Note: the PDK is modified. The flow below ran on ASAP7 with modified .lib files, in which the cells' delays, pin capacitances and power were randomly rescaled. The results are therefore not those of the original ASAP7. The other PDK files (.lef, .gds, wire RC) are unchanged.

### config.mk
export PLATFORM = asap7
export DESIGN_NAME = mult_div_unit_flat
export DESIGN_NICKNAME = d
export VERILOG_FILES = /design/src/rtl/mult_div_unit_if.sv /design/src/rtl/mult_div_unit.sv /design/src/flat_wrapper.sv
export SDC_FILE = /design/constraint.sdc
export NUM_CORES = 1
export LEC_CHECK = 0
export ABC_AREA = 1
export BUFFER_PORTS_ARGS = -buffer_cell BUFx3_ASAP7_75t_R
export CAP_MARGIN = 20
export CORE_MARGIN = 1.2
export CORE_UTILIZATION = 35
export CORNER = TC
export CTS_CLUSTER_SIZE = 10
export DETAILED_ROUTE_END_ITERATION = 6
export PLACE_DENSITY = 0.52
export SYNTH_ARGS = -nofsm -noshare
export SYNTH_HDL_FRONTEND = slang
export SYNTH_SLANG_ARGS = --single-unit
export TC_NLDM_LIB_FILES = /design/modified/asap7sc7p5t_AO_RVT_TT_nldm_211120.lib /design/modified/asap7sc7p5t_INVBUF_RVT_TT_nldm_220122.lib /design/modified/asap7sc7p5t_OA_RVT_TT_nldm_211120.lib /design/modified/asap7sc7p5t_SIMPLE_RVT_TT_nldm_211120.lib /design/modified/asap7sc7p5t_SEQ_RVT_TT_nldm_220123.lib
### constraint.sdc
# times in ps, capacitances in fF
create_clock -name clk -period 300 [get_ports clk]
set_input_delay 45 -clock clk [delete_from_list [all_inputs] [get_ports clk]]
set_output_delay 45 -clock clk [all_outputs]
set_load 1 [all_outputs]
### src/rtl/mult_div_unit_if.sv
// mult_div_unit_if: request/result bundle between the datapath and the multiply/divide unit
// Ports (via modports):
//   master -> drives start, alu_control, operand_a, operand_b; observes busy, done, div_zero, hi, lo
//   slave  -> the execution unit; the reverse directions
interface mult_div_unit_if #(
    parameter int WIDTH = 32
);
    logic             start;
    logic [5:0]       alu_control;
    logic [WIDTH-1:0] operand_a;
    logic [WIDTH-1:0] operand_b;
    logic             busy;
    logic             done;
    logic             div_zero;
    logic [WIDTH-1:0] hi;
    logic [WIDTH-1:0] lo;

    modport master (
        output start, alu_control, operand_a, operand_b,
        input  busy, done, div_zero, hi, lo
    );

    modport slave (
        input  start, alu_control, operand_a, operand_b,
        output busy, done, div_zero, hi, lo
    );
endinterface

### src/rtl/mult_div_unit.sv
// mult_div_unit: iterative signed mult/div unit writing the architectural HI/LO registers
// Ports:
//   clk            rising-edge clock
//   rst_n          asynchronous active-low reset
//   bus (slave)    start, alu_control {alu_op,alu_func}, operand_a (rs), operand_b (rt) in;
//                  busy, done (1-cycle pulse), div_zero (with done), hi, lo out
module mult_div_unit #(
    parameter int WIDTH = 32
) (
    input logic            clk,
    input logic            rst_n,
    mult_div_unit_if.slave bus
);
    localparam int CW = (WIDTH > 1) ? $clog2(WIDTH) : 1;

    typedef enum logic [1:0] {IDLE, CALC, FIX} state_t;

    state_t             state_q, state_d;
    logic [CW-1:0]      cnt_q, cnt_d;
    logic [WIDTH-1:0]   a_q, a_d, b_q, b_d, raw_q, raw_d, hi_q, hi_d, lo_q, lo_d;
    logic [2*WIDTH-1:0] acc_q, acc_d;
    logic               sa_q, sa_d, sb_q, sb_d, div_q, div_d, dz_q, dz_d;
    logic               busy_q, busy_d, done_q, done_d, dzo_q, dzo_d;

    logic               is_mult, is_div, accept;
    logic [WIDTH-1:0]   abs_a, abs_b, quo, rem;
    logic [WIDTH:0]     mul_sum, div_diff;
    logic [2*WIDTH-1:0] mul_step, div_step, prod;

    assign is_mult = bus.alu_control == 6'b10_0011;
    assign is_div  = bus.alu_control == 6'b10_0100;
    assign accept  = bus.start && state_q == IDLE && (is_mult || is_div);
    assign abs_a   = bus.operand_a[WIDTH-1] ? -bus.operand_a : bus.operand_a;
    assign abs_b   = bus.operand_b[WIDTH-1] ? -bus.operand_b : bus.operand_b;

    // Multiply: acc = {partial product, remaining multiplier bits}; add on the low bit, shift right
    assign mul_sum  = {1'b0, acc_q[2*WIDTH-1:WIDTH]} + (acc_q[0] ? {1'b0, a_q} : '0);
    assign mul_step = {mul_sum, acc_q[WIDTH-1:1]};

    // Divide: acc = {remainder, dividend/quotient}; shift left, trial-subtract, keep if no borrow
    assign div_diff = {acc_q[2*WIDTH-1:WIDTH], acc_q[WIDTH-1]} - {1'b0, b_q};
    assign div_step = div_diff[WIDTH]
                    ? {acc_q[2*WIDTH-2:0], 1'b0}
                    : {div_diff[WIDTH-1:0], acc_q[WIDTH-2:0], 1'b1};

    assign prod = (sa_q ^ sb_q) ? -acc_q : acc_q;
    assign quo  = acc_q[WIDTH-1:0];
    assign rem  = acc_q[2*WIDTH-1:WIDTH];

    always_comb begin
        state_d = state_q;
        cnt_d   = cnt_q;
        a_d     = a_q;
        b_d     = b_q;
        raw_d   = raw_q;
        sa_d    = sa_q;
        sb_d    = sb_q;
        div_d   = div_q;
        dz_d    = dz_q;
        acc_d   = acc_q;
        hi_d    = hi_q;
        lo_d    = lo_q;
        done_d  = 1'b0;
        dzo_d   = 1'b0;
        unique case (state_q)
            IDLE: begin
                if (accept) begin
                    state_d = CALC;
                    cnt_d   = '0;
                    a_d     = abs_a;
                    b_d     = abs_b;
                    raw_d   = bus.operand_a;
                    sa_d    = bus.operand_a[WIDTH-1];
                    sb_d    = bus.operand_b[WIDTH-1];
                    div_d   = is_div;
                    dz_d    = is_div && bus.operand_b == '0;
                    acc_d   = {{WIDTH{1'b0}}, is_div ? abs_a : abs_b};
                end
            end
            CALC: begin
                acc_d   = div_q ? div_step : mul_step;
                cnt_d   = cnt_q + CW'(1);
                state_d = (cnt_q == CW'(WIDTH - 1)) ? FIX : CALC;
            end
            FIX: begin
                state_d = IDLE;
                done_d  = 1'b1;
                dzo_d   = dz_q;
                if (!div_q) begin
                    {hi_d, lo_d} = prod;
                end else if (dz_q) begin
                    hi_d = raw_q;
                    lo_d = '1;
                end else begin
                    // Quotient truncates toward zero; remainder follows the dividend's sign
                    lo_d = (sa_q ^ sb_q) ? -quo : quo;
                    hi_d = sa_q ? -rem : rem;
                end
            end
            default: state_d = IDLE;
        endcase
        busy_d = state_d != IDLE;
    end

    always_ff @(posedge clk or negedge rst_n) begin
        if (!rst_n) begin
            state_q <= IDLE;
            cnt_q   <= '0;
            a_q     <= '0;
            b_q     <= '0;
            raw_q   <= '0;
            sa_q    <= 1'b0;
            sb_q    <= 1'b0;
            div_q   <= 1'b0;
            dz_q    <= 1'b0;
            acc_q   <= '0;
            hi_q    <= '0;
            lo_q    <= '0;
            busy_q  <= 1'b0;
            done_q  <= 1'b0;
            dzo_q   <= 1'b0;
        end else begin
            state_q <= state_d;
            cnt_q   <= cnt_d;
            a_q     <= a_d;
            b_q     <= b_d;
            raw_q   <= raw_d;
            sa_q    <= sa_d;
            sb_q    <= sb_d;
            div_q   <= div_d;
            dz_q    <= dz_d;
            acc_q   <= acc_d;
            hi_q    <= hi_d;
            lo_q    <= lo_d;
            busy_q  <= busy_d;
            done_q  <= done_d;
            dzo_q   <= dzo_d;
        end
    end

    assign bus.busy     = busy_q;
    assign bus.done     = done_q;
    assign bus.div_zero = dzo_q;
    assign bus.hi       = hi_q;
    assign bus.lo       = lo_q;
endmodule

### src/flat_wrapper.sv
// flat-port wrapper written by rule: the top's interface ports become plain ports
module mult_div_unit_flat 
#(
    parameter int WIDTH = 32
)
  (clk, rst_n, bus_start, bus_alu_control, bus_operand_a, bus_operand_b, bus_busy, bus_done, bus_div_zero, bus_hi, bus_lo);
  mult_div_unit_if #(.WIDTH(WIDTH)) bus_i ();
  input logic clk;
  input logic rst_n;
  input wire logic [$bits(bus_i.start)-1:0] bus_start;
  input wire logic [$bits(bus_i.alu_control)-1:0] bus_alu_control;
  input wire logic [$bits(bus_i.operand_a)-1:0] bus_operand_a;
  input wire logic [$bits(bus_i.operand_b)-1:0] bus_operand_b;
  output wire logic [$bits(bus_i.busy)-1:0] bus_busy;
  output wire logic [$bits(bus_i.done)-1:0] bus_done;
  output wire logic [$bits(bus_i.div_zero)-1:0] bus_div_zero;
  output wire logic [$bits(bus_i.hi)-1:0] bus_hi;
  output wire logic [$bits(bus_i.lo)-1:0] bus_lo;
  assign bus_i.start = bus_start;
  assign bus_i.alu_control = bus_alu_control;
  assign bus_i.operand_a = bus_operand_a;
  assign bus_i.operand_b = bus_operand_b;
  assign bus_busy = bus_i.busy;
  assign bus_done = bus_i.done;
  assign bus_div_zero = bus_i.div_zero;
  assign bus_hi = bus_i.hi;
  assign bus_lo = bus_i.lo;
  mult_div_unit #(.WIDTH(WIDTH)) u_core (.clk(clk), .rst_n(rst_n), .bus(bus_i));
endmodule
### asap7_excerpts/config.mk
# From asap7/config.mk (excerpt)
# A value set with ?= is a default, which the design's own settings replace.
export DONT_USE_CELLS          = *x1p*_ASAP7* *xp*_ASAP7*
export DONT_USE_CELLS          += SDF* ICG*
export IO_PLACER_H             ?= M4
export IO_PLACER_V             ?= M5
export MIN_ROUTING_LAYER       ?= M2
export MIN_CLK_ROUTING_LAYER   ?= M4
export MAX_ROUTING_LAYER       ?= M7
### asap7_excerpts/tech.lef
# From asap7/lef/asap7_tech_1x_201209.lef (excerpt)
LAYER M1
  TYPE ROUTING ;
  DIRECTION VERTICAL ;
  PITCH 0.036 ;
  WIDTH 0.018 ;
END M1
LAYER M2
  TYPE ROUTING ;
  DIRECTION HORIZONTAL ;
  WIDTH 0.018 ;
  PITCH 0.045 0.036 ;
END M2
LAYER M3
  TYPE ROUTING ;
  DIRECTION VERTICAL ;
  PITCH 0.036 ;
  WIDTH 0.018 ;
END M3
LAYER M4
  TYPE ROUTING ;
  DIRECTION HORIZONTAL ;
  PITCH 0.048 ;
  WIDTH 0.024 ;
END M4
LAYER M5
  TYPE ROUTING ;
  DIRECTION VERTICAL ;
  PITCH 0.048 ;
  WIDTH 0.024 ;
END M5
LAYER M6
  TYPE ROUTING ;
  DIRECTION HORIZONTAL ;
  PITCH 0.064 ;
  WIDTH 0.032 ;
END M6
LAYER M7
  TYPE ROUTING ;
  DIRECTION VERTICAL ;
  PITCH 0.064 ;
  WIDTH 0.032 ;
  TYPE ROUTING ;
  DIRECTION VERTICAL ;
END M7
# From asap7/lef/asap7sc7p5t_28_R_1x_220121a.lef (excerpt)
SITE asap7sc7p5t
  CLASS CORE ;
  SIZE 0.054 BY 0.270 ;
END asap7sc7p5t
### asap7_excerpts/setRC.tcl
# From asap7/setRC.tcl (excerpt)
# Resistance in kohm and capacitance in fF, per um of wire. Final timing uses extracted values instead.
set_layer_rc -layer M2 -resistance 4.62311E-02 -capacitance 1.84542E-01
set_layer_rc -layer M3 -resistance 3.63251E-02 -capacitance 1.53955E-01
set_layer_rc -layer M4 -resistance 2.03083E-02 -capacitance 1.89434E-01
set_layer_rc -layer M5 -resistance 1.93005E-02 -capacitance 1.71593E-01
set_layer_rc -layer M6 -resistance 1.18619E-02 -capacitance 1.76146E-01
set_layer_rc -layer M7 -resistance 1.25311E-02 -capacitance 1.47030E-01
set_wire_rc -signal -resistance 3.23151E-02 -capacitance 1.73323E-01
set_wire_rc -clock -resistance 5.13971E-02 -capacitance 1.44549E-01
### asap7_excerpts/modified/cells.lib
/* Modified .lib (not the original ASAP7 values) */
/* Excerpt of the modified library that the flow read. It holds, for a selection of cell families,
   the type with the most instances after synthesis (run 1). Some cells of the worst setup path
   after layout (run 1) are included. Some of that path's arcs have their delay table, with only the
   index points near the path's slews and loads. Where several tables fit an arc's edges, the
   slowest sets its delay; tables that set no delay on this path are left out. The other tables are
   samples, cut to their first index points. Units and nominal conditions, the same in each file,
   are given once. Other cells, attributes and tables are omitted. */
/* /design/modified/asap7sc7p5t_AO_RVT_TT_nldm_211120.lib (modified) */
library (asap7sc7p5t_AO_RVT_TT_nldm_211120) {
  delay_model : table_lookup;
  capacitive_load_unit (1,ff);
  leakage_power_unit : "1pW";
  time_unit : "1ps";
  voltage_unit : "1V";
  nom_voltage : 0.7;
  lu_table_template (delay_template_7x7_x1) {
    variable_1 : input_net_transition;
    variable_2 : total_output_net_capacitance;
  }
  power_lut_template (power_template_7x7_x1) {
    variable_1 : input_transition_time;
    variable_2 : total_output_net_capacitance;
  }
  cell (AOI21x1_ASAP7_75t_R) {
    area : 0.11664;
    leakage_power () {
      value : 115.533;
    }
    pin (Y) {
      direction : output;
      function : "(!A1 * !B) + (!A2 * !B)";
      timing () {
        related_pin : "B";
        timing_sense : negative_unate;
        timing_type : combinational;
        when : "(A1 * !A2)";
        cell_fall (delay_template_7x7_x1) {
          index_1 ("20, 40");
          index_2 ("0.36, 0.72, 1.44");
          values ( \
            "6.69328, 7.7953, 9.5904", \
            "8.73497, 10.221, 12.7434" \
          );
        }
      }
      internal_power () {
        related_pin : "B";
        when : "(!A1 * !A2)";
        rise_power (power_template_7x7_x1) {
          index_1 ("5, 10, 20");
          index_2 ("0.36, 0.72, 1.44");
          values ( \
            "0.187706, 0.190627, 0.194191", \
            "0.183455, 0.187088, 0.190374", \
            "0.183261, 0.183216, 0.184356" \
          );
        }
      }
    }
    pin (A1) {
      direction : input;
      capacitance : 0.823265;
      rise_capacitance : 0.813134;
      fall_capacitance : 0.823265;
    }
    pin (A2) {
      direction : input;
      capacitance : 0.712834;
      rise_capacitance : 0.712834;
      fall_capacitance : 0.712224;
    }
    pin (B) {
      direction : input;
      capacitance : 0.839434;
      rise_capacitance : 0.839434;
      fall_capacitance : 0.837976;
    }
  }
}
/* /design/modified/asap7sc7p5t_INVBUF_RVT_TT_nldm_220122.lib (modified) */
library (asap7sc7p5t_INVBUF_RVT_TT_nldm_211120) {
  lu_table_template (delay_template_7x7_x1) {
    variable_1 : input_net_transition;
    variable_2 : total_output_net_capacitance;
  }
  cell (BUFx2_ASAP7_75t_R) {
    area : 0.0729;
    leakage_power () {
      value : 185.539;
    }
    pin (Y) {
      direction : output;
      function : "A";
    }
    pin (A) {
      direction : input;
      capacitance : 0.395366;
      rise_capacitance : 0.395366;
      fall_capacitance : 0.39533;
    }
  }
  cell (BUFx3_ASAP7_75t_R) {
    area : 0.08748;
    pin (Y) {
      direction : output;
      function : "A";
      timing () {
        related_pin : "A";
        timing_sense : positive_unate;
        timing_type : combinational;
        cell_fall (delay_template_7x7_x1) {
          index_1 ("40, 80");
          index_2 ("2.88, 5.76");
          values ( \
            "17.7234, 19.9624", \
            "22.7984, 25.168" \
          );
        }
      }
    }
    pin (A) {
      direction : input;
      capacitance : 0.465897;
      rise_capacitance : 0.465897;
      fall_capacitance : 0.465879;
    }
  }
  cell (INVx1_ASAP7_75t_R) {
    area : 0.04374;
    leakage_power () {
      value : 49.624;
    }
    pin (Y) {
      direction : output;
      function : "!A";
    }
    pin (A) {
      direction : input;
      capacitance : 0.446348;
      rise_capacitance : 0.446348;
      fall_capacitance : 0.446146;
    }
  }
  cell (INVx2_ASAP7_75t_R) {
    area : 0.05832;
    pin (Y) {
      direction : output;
      function : "!A";
      timing () {
        related_pin : "A";
        timing_sense : negative_unate;
        timing_type : combinational;
        cell_fall (delay_template_7x7_x1) {
          index_1 ("40, 80");
          index_2 ("5.76, 11.52");
          values ( \
            "20.5968, 29.5486", \
            "27.7444, 39.7545" \
          );
        }
      }
    }
    pin (A) {
      direction : input;
      capacitance : 0.858823;
      rise_capacitance : 0.858823;
      fall_capacitance : 0.857959;
    }
  }
}
/* /design/modified/asap7sc7p5t_OA_RVT_TT_nldm_211120.lib (modified) */
library (asap7sc7p5t_OA_RVT_TT_nldm_211120) {
  lu_table_template (delay_template_7x7_x1) {
    variable_1 : input_net_transition;
    variable_2 : total_output_net_capacitance;
  }
  cell (OAI21x1_ASAP7_75t_R) {
    area : 0.11664;
    leakage_power () {
      value : 133.081;
    }
    pin (Y) {
      direction : output;
      function : "(!A1 * !A2) + (!B)";
      timing () {
        related_pin : "A2";
        timing_sense : negative_unate;
        timing_type : combinational;
        cell_rise (delay_template_7x7_x1) {
          index_1 ("5, 10");
          index_2 ("0.72, 1.44");
          values ( \
            "9.60895, 12.2465", \
            "10.8725, 13.5175" \
          );
        }
      }
    }
    pin (A1) {
      direction : input;
      capacitance : 0.8343;
      rise_capacitance : 0.8343;
      fall_capacitance : 0.822788;
    }
    pin (A2) {
      direction : input;
      capacitance : 0.714373;
      rise_capacitance : 0.714373;
      fall_capacitance : 0.714317;
    }
    pin (B) {
      direction : input;
      capacitance : 0.938018;
      rise_capacitance : 0.936413;
      fall_capacitance : 0.938018;
    }
  }
}
/* /design/modified/asap7sc7p5t_SIMPLE_RVT_TT_nldm_211120.lib (modified) */
library (asap7sc7p5t_SIMPLE_RVT_TT_nldm_211120) {
  lu_table_template (delay_template_7x7_x1) {
    variable_1 : input_net_transition;
    variable_2 : total_output_net_capacitance;
  }
  power_lut_template (power_template_7x7_x1) {
    variable_1 : input_transition_time;
    variable_2 : total_output_net_capacitance;
  }
  cell (AND2x2_ASAP7_75t_R) {
    area : 0.08748;
    leakage_power () {
      value : 124.322;
    }
    pin (Y) {
      direction : output;
      function : "(A * B)";
      timing () {
        related_pin : "A";
        timing_sense : positive_unate;
        timing_type : combinational;
        cell_rise (delay_template_7x7_x1) {
          index_1 ("5, 10, 20");
          index_2 ("1.44, 2.88, 5.76");
          values ( \
            "13.9313, 16.5003, 20.9635", \
            "14.7997, 17.3609, 21.8414", \
            "16.4548, 19.0116, 23.4806" \
          );
        }
      }
    }
    pin (A) {
      direction : input;
      capacitance : 0.439827;
      rise_capacitance : 0.439827;
      fall_capacitance : 0.427794;
    }
    pin (B) {
      direction : input;
      capacitance : 0.478953;
      rise_capacitance : 0.478683;
      fall_capacitance : 0.478953;
    }
  }
  cell (FAx1_ASAP7_75t_R) {
    area : 0.20412;
    leakage_power () {
      value : 207.945;
    }
    pin (CON) {
      direction : output;
      function : "(!A * !B) + (!A * !CI) + (!B * !CI)";
      timing () {
        related_pin : "A";
        timing_sense : negative_unate;
        timing_type : combinational;
        cell_rise (delay_template_7x7_x1) {
          index_1 ("5, 10, 20");
          index_2 ("0.72, 1.44, 2.88");
          values ( \
            "13.9891, 18.0927, 26.2552", \
            "15.1543, 19.2972, 27.4496", \
            "17.2394, 21.377, 29.5619" \
          );
        }
      }
    }
    pin (SN) {
      direction : output;
      function : "(A * B * !CI) + (A * !B * CI) + (!A * B * CI) + (!A * !B * !CI)";
    }
    pin (A) {
      direction : input;
      capacitance : 1.29714;
      rise_capacitance : 1.29454;
      fall_capacitance : 1.29714;
    }
    pin (B) {
      direction : input;
      capacitance : 1.41766;
      rise_capacitance : 1.41706;
      fall_capacitance : 1.41766;
    }
    pin (CI) {
      direction : input;
      capacitance : 1.06107;
      rise_capacitance : 1.05953;
      fall_capacitance : 1.06107;
    }
  }
  cell (NAND2x1_ASAP7_75t_R) {
    area : 0.08748;
    leakage_power () {
      value : 149.626;
    }
    pin (Y) {
      direction : output;
      function : "(!A) + (!B)";
      timing () {
        related_pin : "B";
        timing_sense : negative_unate;
        timing_type : combinational;
        cell_fall (delay_template_7x7_x1) {
          index_1 ("10, 20");
          index_2 ("0.72, 1.44");
          values ( \
            "7.49223, 9.45254", \
            "9.39854, 12.0601" \
          );
        }
      }
    }
    pin (A) {
      direction : input;
      capacitance : 0.752539;
      rise_capacitance : 0.752539;
      fall_capacitance : 0.725018;
    }
    pin (B) {
      direction : input;
      capacitance : 0.752652;
      rise_capacitance : 0.751521;
      fall_capacitance : 0.752652;
    }
  }
  cell (NOR2x1_ASAP7_75t_R) {
    area : 0.08748;
    leakage_power () {
      value : 107.502;
    }
    pin (Y) {
      direction : output;
      function : "(!A * !B)";
      timing () {
        related_pin : "A";
        timing_sense : negative_unate;
        timing_type : combinational;
        cell_rise (delay_template_7x7_x1) {
          index_1 ("5, 10, 20");
          index_2 ("0.72, 1.44, 2.88");
          values ( \
            "7.21701, 9.39869, 13.6966", \
            "8.38622, 10.5851, 14.9054", \
            "10.2426, 12.6894, 17.0329" \
          );
        }
      }
      internal_power () {
        related_pin : "B";
        rise_power (power_template_7x7_x1) {
          index_1 ("5, 10");
          index_2 ("0.72, 1.44");
          values ( \
            "0.250889, 0.255806", \
            "0.242935, 0.250501" \
          );
        }
      }
    }
    pin (A) {
      direction : input;
      capacitance : 0.781061;
      rise_capacitance : 0.75172;
      fall_capacitance : 0.781061;
    }
    pin (B) {
      direction : input;
      capacitance : 0.7934;
      rise_capacitance : 0.7934;
      fall_capacitance : 0.791474;
    }
  }
  cell (OR3x1_ASAP7_75t_R) {
    area : 0.08748;
    leakage_power () {
      value : 125.459;
    }
    pin (Y) {
      direction : output;
      function : "(A) + (B) + (C)";
      timing () {
        related_pin : "A";
        timing_sense : positive_unate;
        timing_type : combinational;
        cell_rise (delay_template_7x7_x1) {
          index_1 ("5, 10");
          index_2 ("0.72, 1.44");
          values ( \
            "9.84548, 12.1101", \
            "11.0855, 13.3458" \
          );
        }
      }
    }
    pin (A) {
      direction : input;
      capacitance : 0.567849;
      rise_capacitance : 0.567849;
      fall_capacitance : 0.565836;
    }
    pin (B) {
      direction : input;
      capacitance : 0.53094;
      rise_capacitance : 0.520073;
      fall_capacitance : 0.53094;
    }
    pin (C) {
      direction : input;
      capacitance : 0.531214;
      rise_capacitance : 0.519334;
      fall_capacitance : 0.531214;
    }
  }
  cell (TIEHIx1_ASAP7_75t_R) {
    area : 0.04374;
    leakage_power () {
      value : 1.23633;
    }
    pin (H) {
      direction : output;
      function : "1";
    }
  }
  cell (XOR2x2_ASAP7_75t_R) {
    area : 0.16038;
    leakage_power () {
      value : 224.937;
    }
    pin (Y) {
      direction : output;
      function : "(A * !B) + (!A * B)";
      timing () {
        related_pin : "A";
        timing_sense : positive_unate;
        timing_type : combinational;
        when : "!B";
        cell_rise (delay_template_7x7_x1) {
          index_1 ("5, 10");
          index_2 ("1.44, 2.88, 5.76");
          values ( \
            "14.7823, 17.2893, 21.5859", \
            "15.5564, 18.0617, 22.3582" \
          );
        }
      }
    }
    pin (A) {
      direction : input;
      capacitance : 0.681419;
      rise_capacitance : 0.620969;
      fall_capacitance : 0.681419;
    }
    pin (B) {
      direction : input;
      capacitance : 0.719303;
      rise_capacitance : 0.719303;
      fall_capacitance : 0.713609;
    }
  }
}
/* /design/modified/asap7sc7p5t_SEQ_RVT_TT_nldm_220123.lib (modified) */
library (asap7sc7p5t_SEQ_RVT_TT_nldm_220123) {
  lu_table_template (delay_template_7x7) {
    variable_1 : input_net_transition;
    variable_2 : total_output_net_capacitance;
  }
  power_lut_template (passive_power_template_7x1) {
    variable_1 : input_transition_time;
  }
  cell (DFFASRHQNx1_ASAP7_75t_R) {
    area : 0.37908;
    leakage_power () {
      value : 427.061;
    }
    pin (QN) {
      direction : output;
      function : "IQN";
      timing () {
        related_pin : "CLK";
        timing_sense : non_unate;
        timing_type : rising_edge;
        cell_rise (delay_template_7x7) {
          index_1 ("5, 10");
          index_2 ("2.88, 5.76, 11.52");
          values ( \
            "38.3509, 46.6741, 60.9983", \
            "39.3709, 47.6947, 62.019" \
          );
        }
      }
    }
    pin (CLK) {
      direction : input;
      capacitance : 0.3194;
      rise_capacitance : 0.3194;
      fall_capacitance : 0.318156;
      internal_power () {
        when : "(!D * !RESETN * !SETN * !QN)";
        rise_power (passive_power_template_7x1) {
          index_1 ("5, 10, 20");
          values ( \
            "0.229632, 0.227133, 0.222936" \
          );
        }
      }
    }
    pin (D) {
      direction : input;
      capacitance : 0.387559;
      rise_capacitance : 0.387559;
      fall_capacitance : 0.385541;
    }
    pin (RESETN) {
      direction : input;
      capacitance : 0.510455;
      rise_capacitance : 0.510455;
      fall_capacitance : 0.508754;
    }
    pin (SETN) {
      direction : input;
      capacitance : 0.74482;
      rise_capacitance : 0.743296;
      fall_capacitance : 0.74482;
    }
    ff (IQN,IQNN) {
      clear : "!SETN";
      clocked_on : "CLK";
      next_state : "!D";
      preset : "!RESETN";
    }
  }
}
# results with the modified .lib
* The excerpt's cells in the synthesized netlist (run 1)
** Cells by type
- AOI21x1 :: number 393, total area 45.840 µm²
- INVx1 :: number 361, total area 15.790 µm²
- NOR2x1 :: number 341, total area 29.831 µm²
- DFFASRHQNx1 :: number 236, total area 89.463 µm²
- NAND2x1 :: number 215, total area 18.808 µm²
- AND2x2 :: number 197, total area 17.234 µm²
- BUFx2 :: number 193, total area 14.070 µm²
- XOR2x2 :: number 163, total area 26.142 µm²
- OAI21x1 :: number 139, total area 16.213 µm²
- INVx2 :: number 33, total area 1.925 µm²
- BUFx3 :: number 24, total area 2.100 µm²
- OR3x1 :: number 20, total area 1.750 µm²
- FAx1 :: number 2, total area 0.408 µm²
- TIEHIx1 :: number 1, total area 0.044 µm²
- types not in the excerpt (31) :: number 697, total area 76.968 µm²
- all cells :: number 3015, total area 356.583 µm²

* Cell delays on the worst setup path of the routed design (run 1)
Extracted parasitics: loads include the wires, and delays are computed at the effective capacitance, not at the whole load.
** Start of the path
- Kind :: register to register
- Clock arrival at the launching flip-flop :: 49.9 ps
** Arcs
- DFFASRHQNx1 :: arc CLK->QN, edges rise->rise, input wire delay 0.0 ps, input slew 5.6 ps, fanout 9, output load 9.08 fF, cell delay 54.6 ps
- INVx2 :: arc A->Y, edges rise->fall, input wire delay 0.6 ps, input slew 56.1 ps, fanout 16, output load 11.41 fF, cell delay 30.1 ps
- BUFx3 :: arc A->Y, edges fall->fall, input wire delay 1.2 ps, input slew 46.6 ps, fanout 7, output load 4.59 fF, cell delay 19.7 ps
- AO21x1 :: arc A2->Y, edges fall->fall, input wire delay 0.4 ps, input slew 9.9 ps, fanout 1, output load 0.84 fF, cell delay 15.0 ps
- AOI21x1 :: arc A2->Y, edges fall->rise, input wire delay 0.1 ps, input slew 8.0 ps, fanout 1, output load 0.47 fF, cell delay 7.2 ps
- INVx1 :: arc A->Y, edges rise->fall, input wire delay 0.0 ps, input slew 8.4 ps, fanout 2, output load 1.74 fF, cell delay 8.9 ps
- AOI21x1 :: arc B->Y, edges fall->rise, input wire delay 0.1 ps, input slew 12.2 ps, fanout 2, output load 1.46 fF, cell delay 11.1 ps
- INVx1 :: arc A->Y, edges rise->fall, input wire delay 0.1 ps, input slew 14.5 ps, fanout 2, output load 1.76 fF, cell delay 10.7 ps
- AOI21x1 :: arc A2->Y, edges fall->rise, input wire delay 0.1 ps, input slew 13.3 ps, fanout 3, output load 3.78 fF, cell delay 17.3 ps
- OAI21x1 :: arc B->Y, edges rise->fall, input wire delay 0.3 ps, input slew 29.3 ps, fanout 4, output load 4.07 fF, cell delay 23.5 ps
- AOI21x1 :: arc A1->Y, edges fall->rise, input wire delay 1.0 ps, input slew 32.0 ps, fanout 1, output load 1.67 fF, cell delay 14.1 ps
- NAND2x1 :: arc B->Y, edges rise->fall, input wire delay 0.4 ps, input slew 17.1 ps, fanout 1, output load 0.78 fF, cell delay 9.0 ps
- AOI21x1 :: arc A2->Y, edges fall->rise, input wire delay 0.1 ps, input slew 9.9 ps, fanout 1, output load 1.46 fF, cell delay 10.4 ps
- AOI21x1 :: arc B->Y, edges rise->fall, input wire delay 0.2 ps, input slew 23.8 ps, fanout 1, output load 0.81 fF, cell delay 8.5 ps
- OAI21x1 :: arc A2->Y, edges fall->rise, input wire delay 0.1 ps, input slew 9.2 ps, fanout 1, output load 0.51 fF, cell delay 9.9 ps
** End of the path
- Arrival :: 304.9 ps
- Data required time :: 335.4 ps
- Slack :: 30.6 ps

# results with the modified .lib
==> impl_metrics.tcl, run 1 <==
set metrics [dict create \
    status "completed" \
    final_cell_area_um2 388 \
    hold_path.class "in -> async" \
    rsz0062_at_grt "false" \
    ctsResizeCount 0 \
    routedWlPerCell_um 3.13 \
    r2r_end "u_core.acc_q[62]" \
    synthArstFlopShare 1.00 \
    clock_sinks 236 \
    placed_area_um2 379 \
    start_kind "register" \
    root_buffer "BUFx8" \
    path_cells "INVx2 > BUFx3 > AO21x1 > AOI21x1 > INVx1 > AOI21x1 > INVx1 > AOI21x1 > OAI21x1 > AOI21x1 > NAND2x1 > AOI21x1 > AOI21x1 > OAI21x1" \
    grt_start_max_net_pins 77 \
    place_congestion 0.614 \
    leakagePower_nw 338 \
    rows 117 \
    fin_ws_ps 30.6 \
    critPathMaxStageDelay_ps 55 \
    grt_usage 0.111 \
    synth.distinct_cells 45 \
    firstDrtPassIters 4 \
    overflow 0 \
    ys_seq_elements 236 \
    cp.arrival_ps 305 \
    clk_pin_slew_ps 6 \
    r2r_slack_ps 31 \
    critPathCaptureType "register" \
    syn_inst 3015 \
    grt_pass1_wl_um 15800 \
    drtIter0Drc 398 \
    dieArea_mm2 0.00118 \
    drt.antenna.violating_nets 0 \
    r2r_cells 14 \
    fin_nets 3366 \
    synth_area_leaders "DFFASRHQNx1 (25%), AOI21x1 (13%), NOR2x1 (8.4%)" \
    finalHoldViolations 0 \
    cts_tree "built" \
    crit_top_cell "AOI21x1" \
    syn_avg_cell_area_um2 0.118 \
    placedCellCount 3554 \
    r2r_start "u_core.acc_q[0]" \
    core_area_mm2 0.00101 \
    cts_max_path_buffers 3 \
    p_per_area_mw_per_mm2 18200 \
    ys_seq_area_frac 0.251 \
    hold_buffers 1 \
    cts_max_level 1 \
    maxCapViolations 0 \
    worstPathRequired_ps 335 \
    die_h_um 34.3 \
    syn_to_final_growth_pct 8.86 \
    io_pins 140 \
    netlist_area_um2 357 \
    via_per_inst 7.59 \
    slew_headroom 0.615 \
    initial_core_util 0.354 \
    final_max_slew_viol_count 0 \
    synthFlopType "DFFASRHQNx1" \
    diodes 0 \
    io_buffers 139 \
    setup_viol 0 \
    period_minus_slack_ps 269 \
    drc_errors 0 \
    final_layout_size_suffix_gt1_frac 0.254 \
    numCtsBuffers 27 \
    yosys.area.top_type "DFFASRHQNx1" \
    total_power_mw 7.05 \
    grt_pass1_vias 23411 \
    final_common_cell "AOI21x1" \
    fp.dieW_um 34.3 \
    ir_worst_vdd_mv 5.89 \
    criticalPathCategory "reg -> reg" \
    final_cell_mix "AOI21x1 (393), INVx1 (357), NOR2x1 (341)" \
    fill_cells 5347 \
    num_vias 27216 \
    fin_crit_sh 0.898 \
    max_freq_ghz 3.71 \
    hpwlAfterDp_um 9300 \
    cpMaxStageDelayCell "DFFASRHQNx1" \
    tns_ps 0 \
    pre_cts_ws_ps 37.6 \
    hold_ws_ps 3.84 \
    skew_ps 6.74 \
    fin_util 0.386 \
    netlist.area_leader.share 0.251 \
    cts_setup_buffers 0 \
    finalWirelength_um 11200 \
    path_max_fanout 16 \
    stdcell_count 3585 \
    tightest_slew_ps 123 \
    ys_warn_count 1 \
    clk_latency_ps 53 \
]
## registers in the layout, indices dropped and copies added, names as in the netlist
register	count
u_core.a_q	31
u_core.acc_q	64
u_core.b_q	32
u_core.bus.busy	1
u_core.bus.div_zero	1
u_core.bus.done	1
u_core.bus.hi	32
u_core.bus.lo	32
u_core.cnt_q	5
u_core.div_q	1
u_core.dz_q	1
u_core.raw_q	31
u_core.sa_q	1
u_core.sb_q	1
u_core.state_q	2
## where the power goes
group	switching, mW	total (mW)	internal [mW]
Clock	0.321	0.909	0.588
Sequential	0.322	1.30	0.979
Combinational	2.55	4.84	2.29
Total	3.19	7.05	3.86
## cells in the mapped netlist (20+ instances only)
| master | count |
|---|---|
| AO21x1 | 276 |
| INVx1 | 361 |
| OAI21x1 | 139 |
| AOI21x1 | 393 |
| AOI22x1 | 60 |
| XOR2x2 | 163 |
| OR3x1 | 20 |
| BUFx3 | 24 |
| NAND3x1 | 22 |
| OA21x2 | 59 |
| NOR2x1 | 341 |
| AND3x1 | 101 |
| DFFASRHQNx1 | 236 |
| XNOR2x2 | 42 |
| AND2x2 | 197 |
| BUFx2 | 193 |
| INVx2 | 33 |
| NAND2x1 | 215 |
| NOR2x2 | 23 |
## area by class of cell
cell class,count,area (um^2),share of cell area
multi-input cells,2146,230,0.593
flip-flops and latches,236,89.5,0.230
repair buffers,246,22.6,0.0583
inverters,398,18.1,0.0465
tie cells,236,10.3,0.0266
well taps,293,8.54,0.0220
clock buffers,29,8.50,0.0219
clock inverters,1,0.437,0.00113
## metal layers
layer  GRT usage  wire [um]  up-vias
M1             -          -     9958
M2         0.270       4630    15792
M3         0.231       5530     1337
M4        0.0279        933      129
M5       0.00982        139        0
M6             0          0        0
M7             0          0        -
## worst max-delay path by stage
| stage | start | endpoint | slack, ps | depth (start not counted) |
|---|---|---|---|---|
| after floorplan | u_core.acc_q[31] | u_core.acc_q[44] | 69 | 15 |
| after global placement | bus_alu_control[5] | u_core.raw_q[6] | 39 | 11 |
| after detailed placement | bus_alu_control[5] | u_core.raw_q[2] | 38 | 11 |
| after CTS | u_core.b_q[0] | u_core.acc_q[37] | 37 | 15 |
| after global routing | u_core.b_q[0] | u_core.acc_q[37] | 23 | 15 |
| final | u_core.acc_q[0] | u_core.acc_q[62] | 31 | 14 |
## worst max-delay path, delay by kind of cell, from the launching register on
kind / cells / cell delay, ps
AO/OA/AOI/OAI: 9 / 117
buffers and inverters: 4 / 70
flip-flops: 1 / 55
AND/OR/NAND/NOR: 1 / 9
## kinds of logic (layout without fill, tap and decap cells)
| kind of cell | Yosys count | count (layout) | share of synthesized area |
|---|---|---|---|
| flops | 236 | 236 | 0.251 |
| compound gates | 944 | 944 | 0.291 |
| fa+ha+maj | 4 | 4 | 0.00188 |
| xor+xnor | 209 | 209 | 0.0942 |
| other cells | 1 | 236 | 0.000123 |
| buf+inv | 632 | 674 | 0.103 |
| simple gates | 989 | 989 | 0.259 |
Power figures use the tool's default switching activity.
==> run 2: changes to the inputs <==
--- a/config.mk
+++ b/config.mk
@@ -8,12 +8,14 @@
 export ABC_AREA = 1
 export BUFFER_PORTS_ARGS = -buffer_cell BUFx3_ASAP7_75t_R
 export CAP_MARGIN = 20
+export CELL_PAD_IN_SITES_DETAIL_PLACEMENT = 1
+export CELL_PAD_IN_SITES_GLOBAL_PLACEMENT = 1
 export CORE_MARGIN = 1.2
-export CORE_UTILIZATION = 35
+export CORE_UTILIZATION = 25
 export CORNER = TC
 export CTS_CLUSTER_SIZE = 10
 export DETAILED_ROUTE_END_ITERATION = 6
-export PLACE_DENSITY = 0.52
+export PLACE_DENSITY = 0.48
 export SYNTH_ARGS = -nofsm -noshare
 export SYNTH_HDL_FRONTEND = slang
 export SYNTH_SLANG_ARGS = --single-unit
# results with the modified .lib
==> impl_metrics.tcl, run 2 (synthesis results as in run 1) <==
set metrics [dict create \
    dieArea_mm2 0.00161 \
    final_cell_mix "AOI21x1 (393), INVx1 (357), NOR2x1 (341)" \
    core_area_mm2 0.00141 \
    criticalPathCategory "reg -> reg" \
    grt_usage 0.0977 \
    hold_path.class "in -> reg" \
    firstDrtPassIters 4 \
    routedWlPerCell_um 3.68 \
    tightest_slew_ps 167 \
    worstPathRequired_ps 342 \
    hpwlAfterDp_um 11200 \
    period_minus_slack_ps 279 \
    leakagePower_nw 341 \
    maxCapViolations 0 \
    finalHoldViolations 0 \
    final_layout_size_suffix_gt1_frac 0.259 \
    largest_reg_flops 64 \
    final_common_cell "AOI21x1" \
    numCtsBuffers 27 \
    r2r_start "u_core.acc_q[0]" \
    r2r_end "u_core.acc_q[63]" \
    path_max_fanout 16 \
    grt_pass1_wl_um 18400 \
    io_buffers 139 \
    drt.antenna.violating_nets 0 \
    rsz0062_at_grt "false" \
    initial_core_util 0.252 \
    finalWirelength_um 13500 \
    hold_buffers 0 \
    diodes 0 \
    syn_to_final_growth_pct 9.83 \
    route.m4.wl_um 847 \
    die_h_um 40.2 \
    fin_nets 3391 \
    overflow 0 \
    fp.dieW_um 40.2 \
    cts_setup_buffers 0 \
    drc_errors 0 \
    num_vias 28098 \
    ir_worst_vdd_mv 6.18 \
    tns_ps 0 \
    clock_sinks 236 \
    drtIter0Drc 457 \
    rows 139 \
    p_per_area_mw_per_mm2 18500 \
    r2r_cells 13 \
    final_max_slew_viol_count 0 \
    hold_path_depth 2 \
    top_layer_used "M5" \
    hold_path_startpoint "bus_operand_a[30]" \
    start_kind "register" \
    clk_latency_ps 55 \
    ctsResizeCount 0 \
    fin_crit_sh 0.930 \
    via_per_inst 7.66 \
    grt_start_max_net_pins 60 \
    r2r_slack_ps 21 \
    hold_end "u_core.raw_q[30]" \
    root_buffer "BUFx8" \
    grt_pass1_vias 24322 \
    cp.arrival_ps 321 \
    top_register "u_core.acc_q" \
    status "completed" \
    m3WireLength_um 6290 \
    cts_max_level 1 \
    cts_tree "built" \
    max_freq_ghz 3.58 \
    critPathCaptureType "register" \
    place_congestion 0.612 \
    cts_max_path_buffers 3 \
    io_pins 140 \
    slew_headroom 0.478 \
    clk_pin_slew_ps 7 \
    wl_m2_um 6150 \
    skew_ps 6.48 \
    total_power_mw 7.26 \
    setup_viol 0 \
]
run 2: cell count changes in the layout (fill, tap and decap cells not counted), sizes merged:
cell | previous run | this run
BUF | 275 | 301
run 2: where the power goes:
group	internal [mW]	total [mW]	switching [mW]
sequential	0.979	1.29	0.315
clock	0.588	0.932	0.343
combinational	2.32	5.03	2.72
total	3.88	7.26	3.37
run 2: area by class of cell:
| cell class | count | area, um^2 |
|---|---|---|
| Fill cell | 7831 | 1020 |
| Clock buffer | 30 | 8.54 |
| Multi-Input combinational cell | 2146 | 230 |
| Clock inverter | 1 | 0.437 |
| Tap cell | 348 | 10.1 |
| Timing Repair Buffer | 271 | 24.4 |
| Tie cell | 236 | 10.3 |
| Inverter | 398 | 18.1 |
| Sequential cell | 236 | 89.5 |
run 2: worst max-delay path by stage:
stage | depth (start not counted) | to | startpoint
2_1_floorplan | 15 | u_core.acc_q[44] | u_core.acc_q[31]
3_3_place_gp | 13 | u_core.acc_q[63] | u_core.acc_q[0]
3_5_place_dp | 13 | u_core.acc_q[63] | u_core.acc_q[0]
4_1_cts | 13 | u_core.acc_q[63] | u_core.acc_q[0]
5_1_grt | 13 | u_core.acc_q[63] | u_core.acc_q[0]
6_report | 13 | u_core.acc_q[63] | u_core.acc_q[0]
run 2: stage by stage:
step	hold WS, ps	std cells	setup slack [ps]	area, um^2	util
final	7.30	3666	20.9	392	0.277
after global routing	1.58	3666	10.5	392	0.277
after CTS	0.864	3666	21.5	392	0.277
after detailed placement	32.4	3635	27.5	383	0.271
after global placement	32.4	3635	30.4	383	0.271
after floorplan	30.7	3250	68.8	367	-
run 2: metal layers:
layer  global-route usage  vias up
M4                 0.0225      141
M2                  0.251    16865
M1                      -    10006
M7                      0        -
M5                0.00803        0
M6                      0        0
M3                  0.193     1086
run 2: worst max-delay path, stage by stage (launching register included):
cell and delay (ps):
DFFASRHQNx1 51, BUFx6f 19, BUFx3 17, NOR2x1 9, XOR2x2 21, NOR2x1 14, AND2x2 17, INVx1 9
OR2x2 19, AOI21x1 21, OAI21x1 17, OAI21x1 21, AOI21x1 11, INVx2 6
==> run 3: changes to the inputs <==
--- a/config.mk
+++ b/config.mk
@@ -10,6 +10,7 @@
 export CAP_MARGIN = 20
 export CELL_PAD_IN_SITES_DETAIL_PLACEMENT = 1
 export CELL_PAD_IN_SITES_GLOBAL_PLACEMENT = 1
+export CORE_ASPECT_RATIO = 0.8
 export CORE_MARGIN = 1.2
 export CORE_UTILIZATION = 25
 export CORNER = TC
==> constraint.sdc (replaced) <==
# times in ps, capacitances in fF
create_clock -name clk -period 300 [get_ports clk]
set_input_delay 45 -clock clk [delete_from_list [all_inputs] [get_ports clk]]
set_output_delay 45 -clock clk [all_outputs]
set_load 0.5 [all_outputs]
# results with the modified .lib
==> impl_metrics.tcl, run 3 (synthesis results as in run 1) <==
set metrics [dict create \
    finalHoldViolations 0 \
    fill_cells 7749 \
    clock_sinks 236 \
    final_cell_mix "AOI21x1 (393), INVx1 (357), NOR2x1 (341)" \
    drt.antenna.violating_nets 0 \
    stdcell_count 3625 \
    critPathMaxStageDelay_ps 56 \
    numCtsBuffers 27 \
    diodes 0 \
    tns_ps 0 \
    r2r_end "u_core.acc_q[41]" \
    num_vias 28494 \
    drc_errors 0 \
    grt_pass1_vias 24085 \
    fin_crit_sh 0.896 \
    leakagePower_nw 341 \
    slew_headroom 0.321 \
    placedCellCount 3592 \
    place_congestion 0.609 \
    cts_max_level 1 \
    grt_start_max_net_pins 87 \
    r2r_start "u_core.acc_q[43]" \
    top_layer_used "M5" \
    die_h_um 36.2 \
    ctsResizeCount 0 \
    max_freq_ghz 3.72 \
    finalWirelength_um 14000 \
    route.m4.wl_um 1300 \
    cts_max_path_buffers 3 \
    maxCapViolations 0 \
    setup_viol 0 \
    clk_pin_slew_ps 6 \
    hpwlAfterDp_um 11600 \
    clk_latency_ps 54 \
    final_max_slew_viol_count 0 \
    top_register "u_core.acc_q" \
    routedWlPerCell_um 3.86 \
    grt_pass1_wl_um 18800 \
    period_minus_slack_ps 269 \
    start_kind "register" \
    wl_m2_um 6910 \
    final_common_cell "AOI21x1" \
    io_buffers 139 \
    r2r_cells 14 \
    tightest_slew_ps 217 \
    initial_core_util 0.253 \
    rows 124 \
    path_cells "INVx2 > NAND2x1 > OAI21x1 > AOI21x1 > INVx1 > AOI21x1 > OAI21x1 > AOI21x1 > XOR2x2 > BUFx3 > NAND2x1 > NAND2x1 > AOI22x1 > INVx2" \
    core_area_mm2 0.00141 \
    dieArea_mm2 0.00161 \
    ir_worst_vdd_mv 5.63 \
    final_layout_size_suffix_gt1_frac 0.259 \
    fin_util 0.277 \
    status "completed" \
    firstDrtPassIters 4 \
    critPathCaptureType "register" \
    criticalPathCategory "reg -> reg" \
    hold_path.class "in -> async" \
    fp.dieW_um 44.6 \
    m3WireLength_um 5620 \
    r2r_slack_ps 31 \
    cts_tree "built" \
    skew_ps 6.73 \
    root_buffer "BUFx8" \
    overflow 0 \
    rsz0062_at_grt "false" \
    total_power_mw 7.32 \
    worstPathRequired_ps 340 \
    via_per_inst 7.86 \
    fin_nets 3387 \
    syn_to_final_growth_pct 9.57 \
    cp.arrival_ps 309 \
    path_max_fanout 15 \
    drtIter0Drc 512 \
    p_per_area_mw_per_mm2 18700 \
    cpMaxStageDelayCell "DFFASRHQNx1" \
    largest_reg_flops 64 \
    io_pins 140 \
    grt_usage 0.101 \
]
run 3: per-stage QoR:
stage	worst slack [ps]	instance area [um^2]	hold slack [ps]
floorplan	68.8	367	30.7
global placement	30.0	382	32.4
detailed placement	26.6	382	32.3
CTS	32.6	391	1.49
global route	18.6	391	0.748
finish	31.1	391	4.52
run 3: area by class of cell:
cell class | count | area (um^2) | area share
Multi-Input combinational cell | 2146 | 230 | 0.589
Sequential cell | 236 | 89.5 | 0.229
Timing Repair Buffer | 267 | 24.7 | 0.0631
Inverter | 398 | 18.1 | 0.0463
Tie cell | 236 | 10.3 | 0.0264
Tap cell | 311 | 9.07 | 0.0232
Clock buffer | 30 | 8.54 | 0.0219
Clock inverter | 1 | 0.321 | 0.000821
run 3: per-layer routing:
metal	global-route usage	up-vias
M5	0.00699	0
M2	0.284	16990
M3	0.168	1371
M6	0	0
M7	0	-
M1	-	9997
M4	0.0361	136
run 3: worst max path at each step:
stage                                start                to  slack, ps
after global routing       u_core.acc_q[0]  u_core.acc_q[54]         19
after floorplan           u_core.acc_q[31]  u_core.acc_q[44]         69
final                     u_core.acc_q[43]  u_core.acc_q[41]         31
after detailed placement  bus_operand_b[0]  u_core.acc_q[24]         27
after global placement    bus_operand_b[0]  u_core.acc_q[22]         30
after CTS                  u_core.acc_q[0]  u_core.acc_q[46]         33
run 3: critical path, delay by kind of cell (launching register included):
family / cells / cell delay [ps]
AOI/OAI and AO/OA: 6 / 65
buffers and inverters: 4 / 64
xor gates and xnor gates: 1 / 24
DFF: 1 / 56
and+or+nand+nor: 3 / 39
run 3: power breakdown:
part           internal [mW]  switching, mW  total, mW
sequential             0.979          0.335       1.31
clock                  0.586          0.336      0.922
combinational           2.32           2.77       5.09
total                   3.88           3.44       7.32
run 3: what timing repair did:
item                                   CTS  global route
setup buffers                            0             0
endpoints found under the hold margin    5             0
hold buffers                             2             0
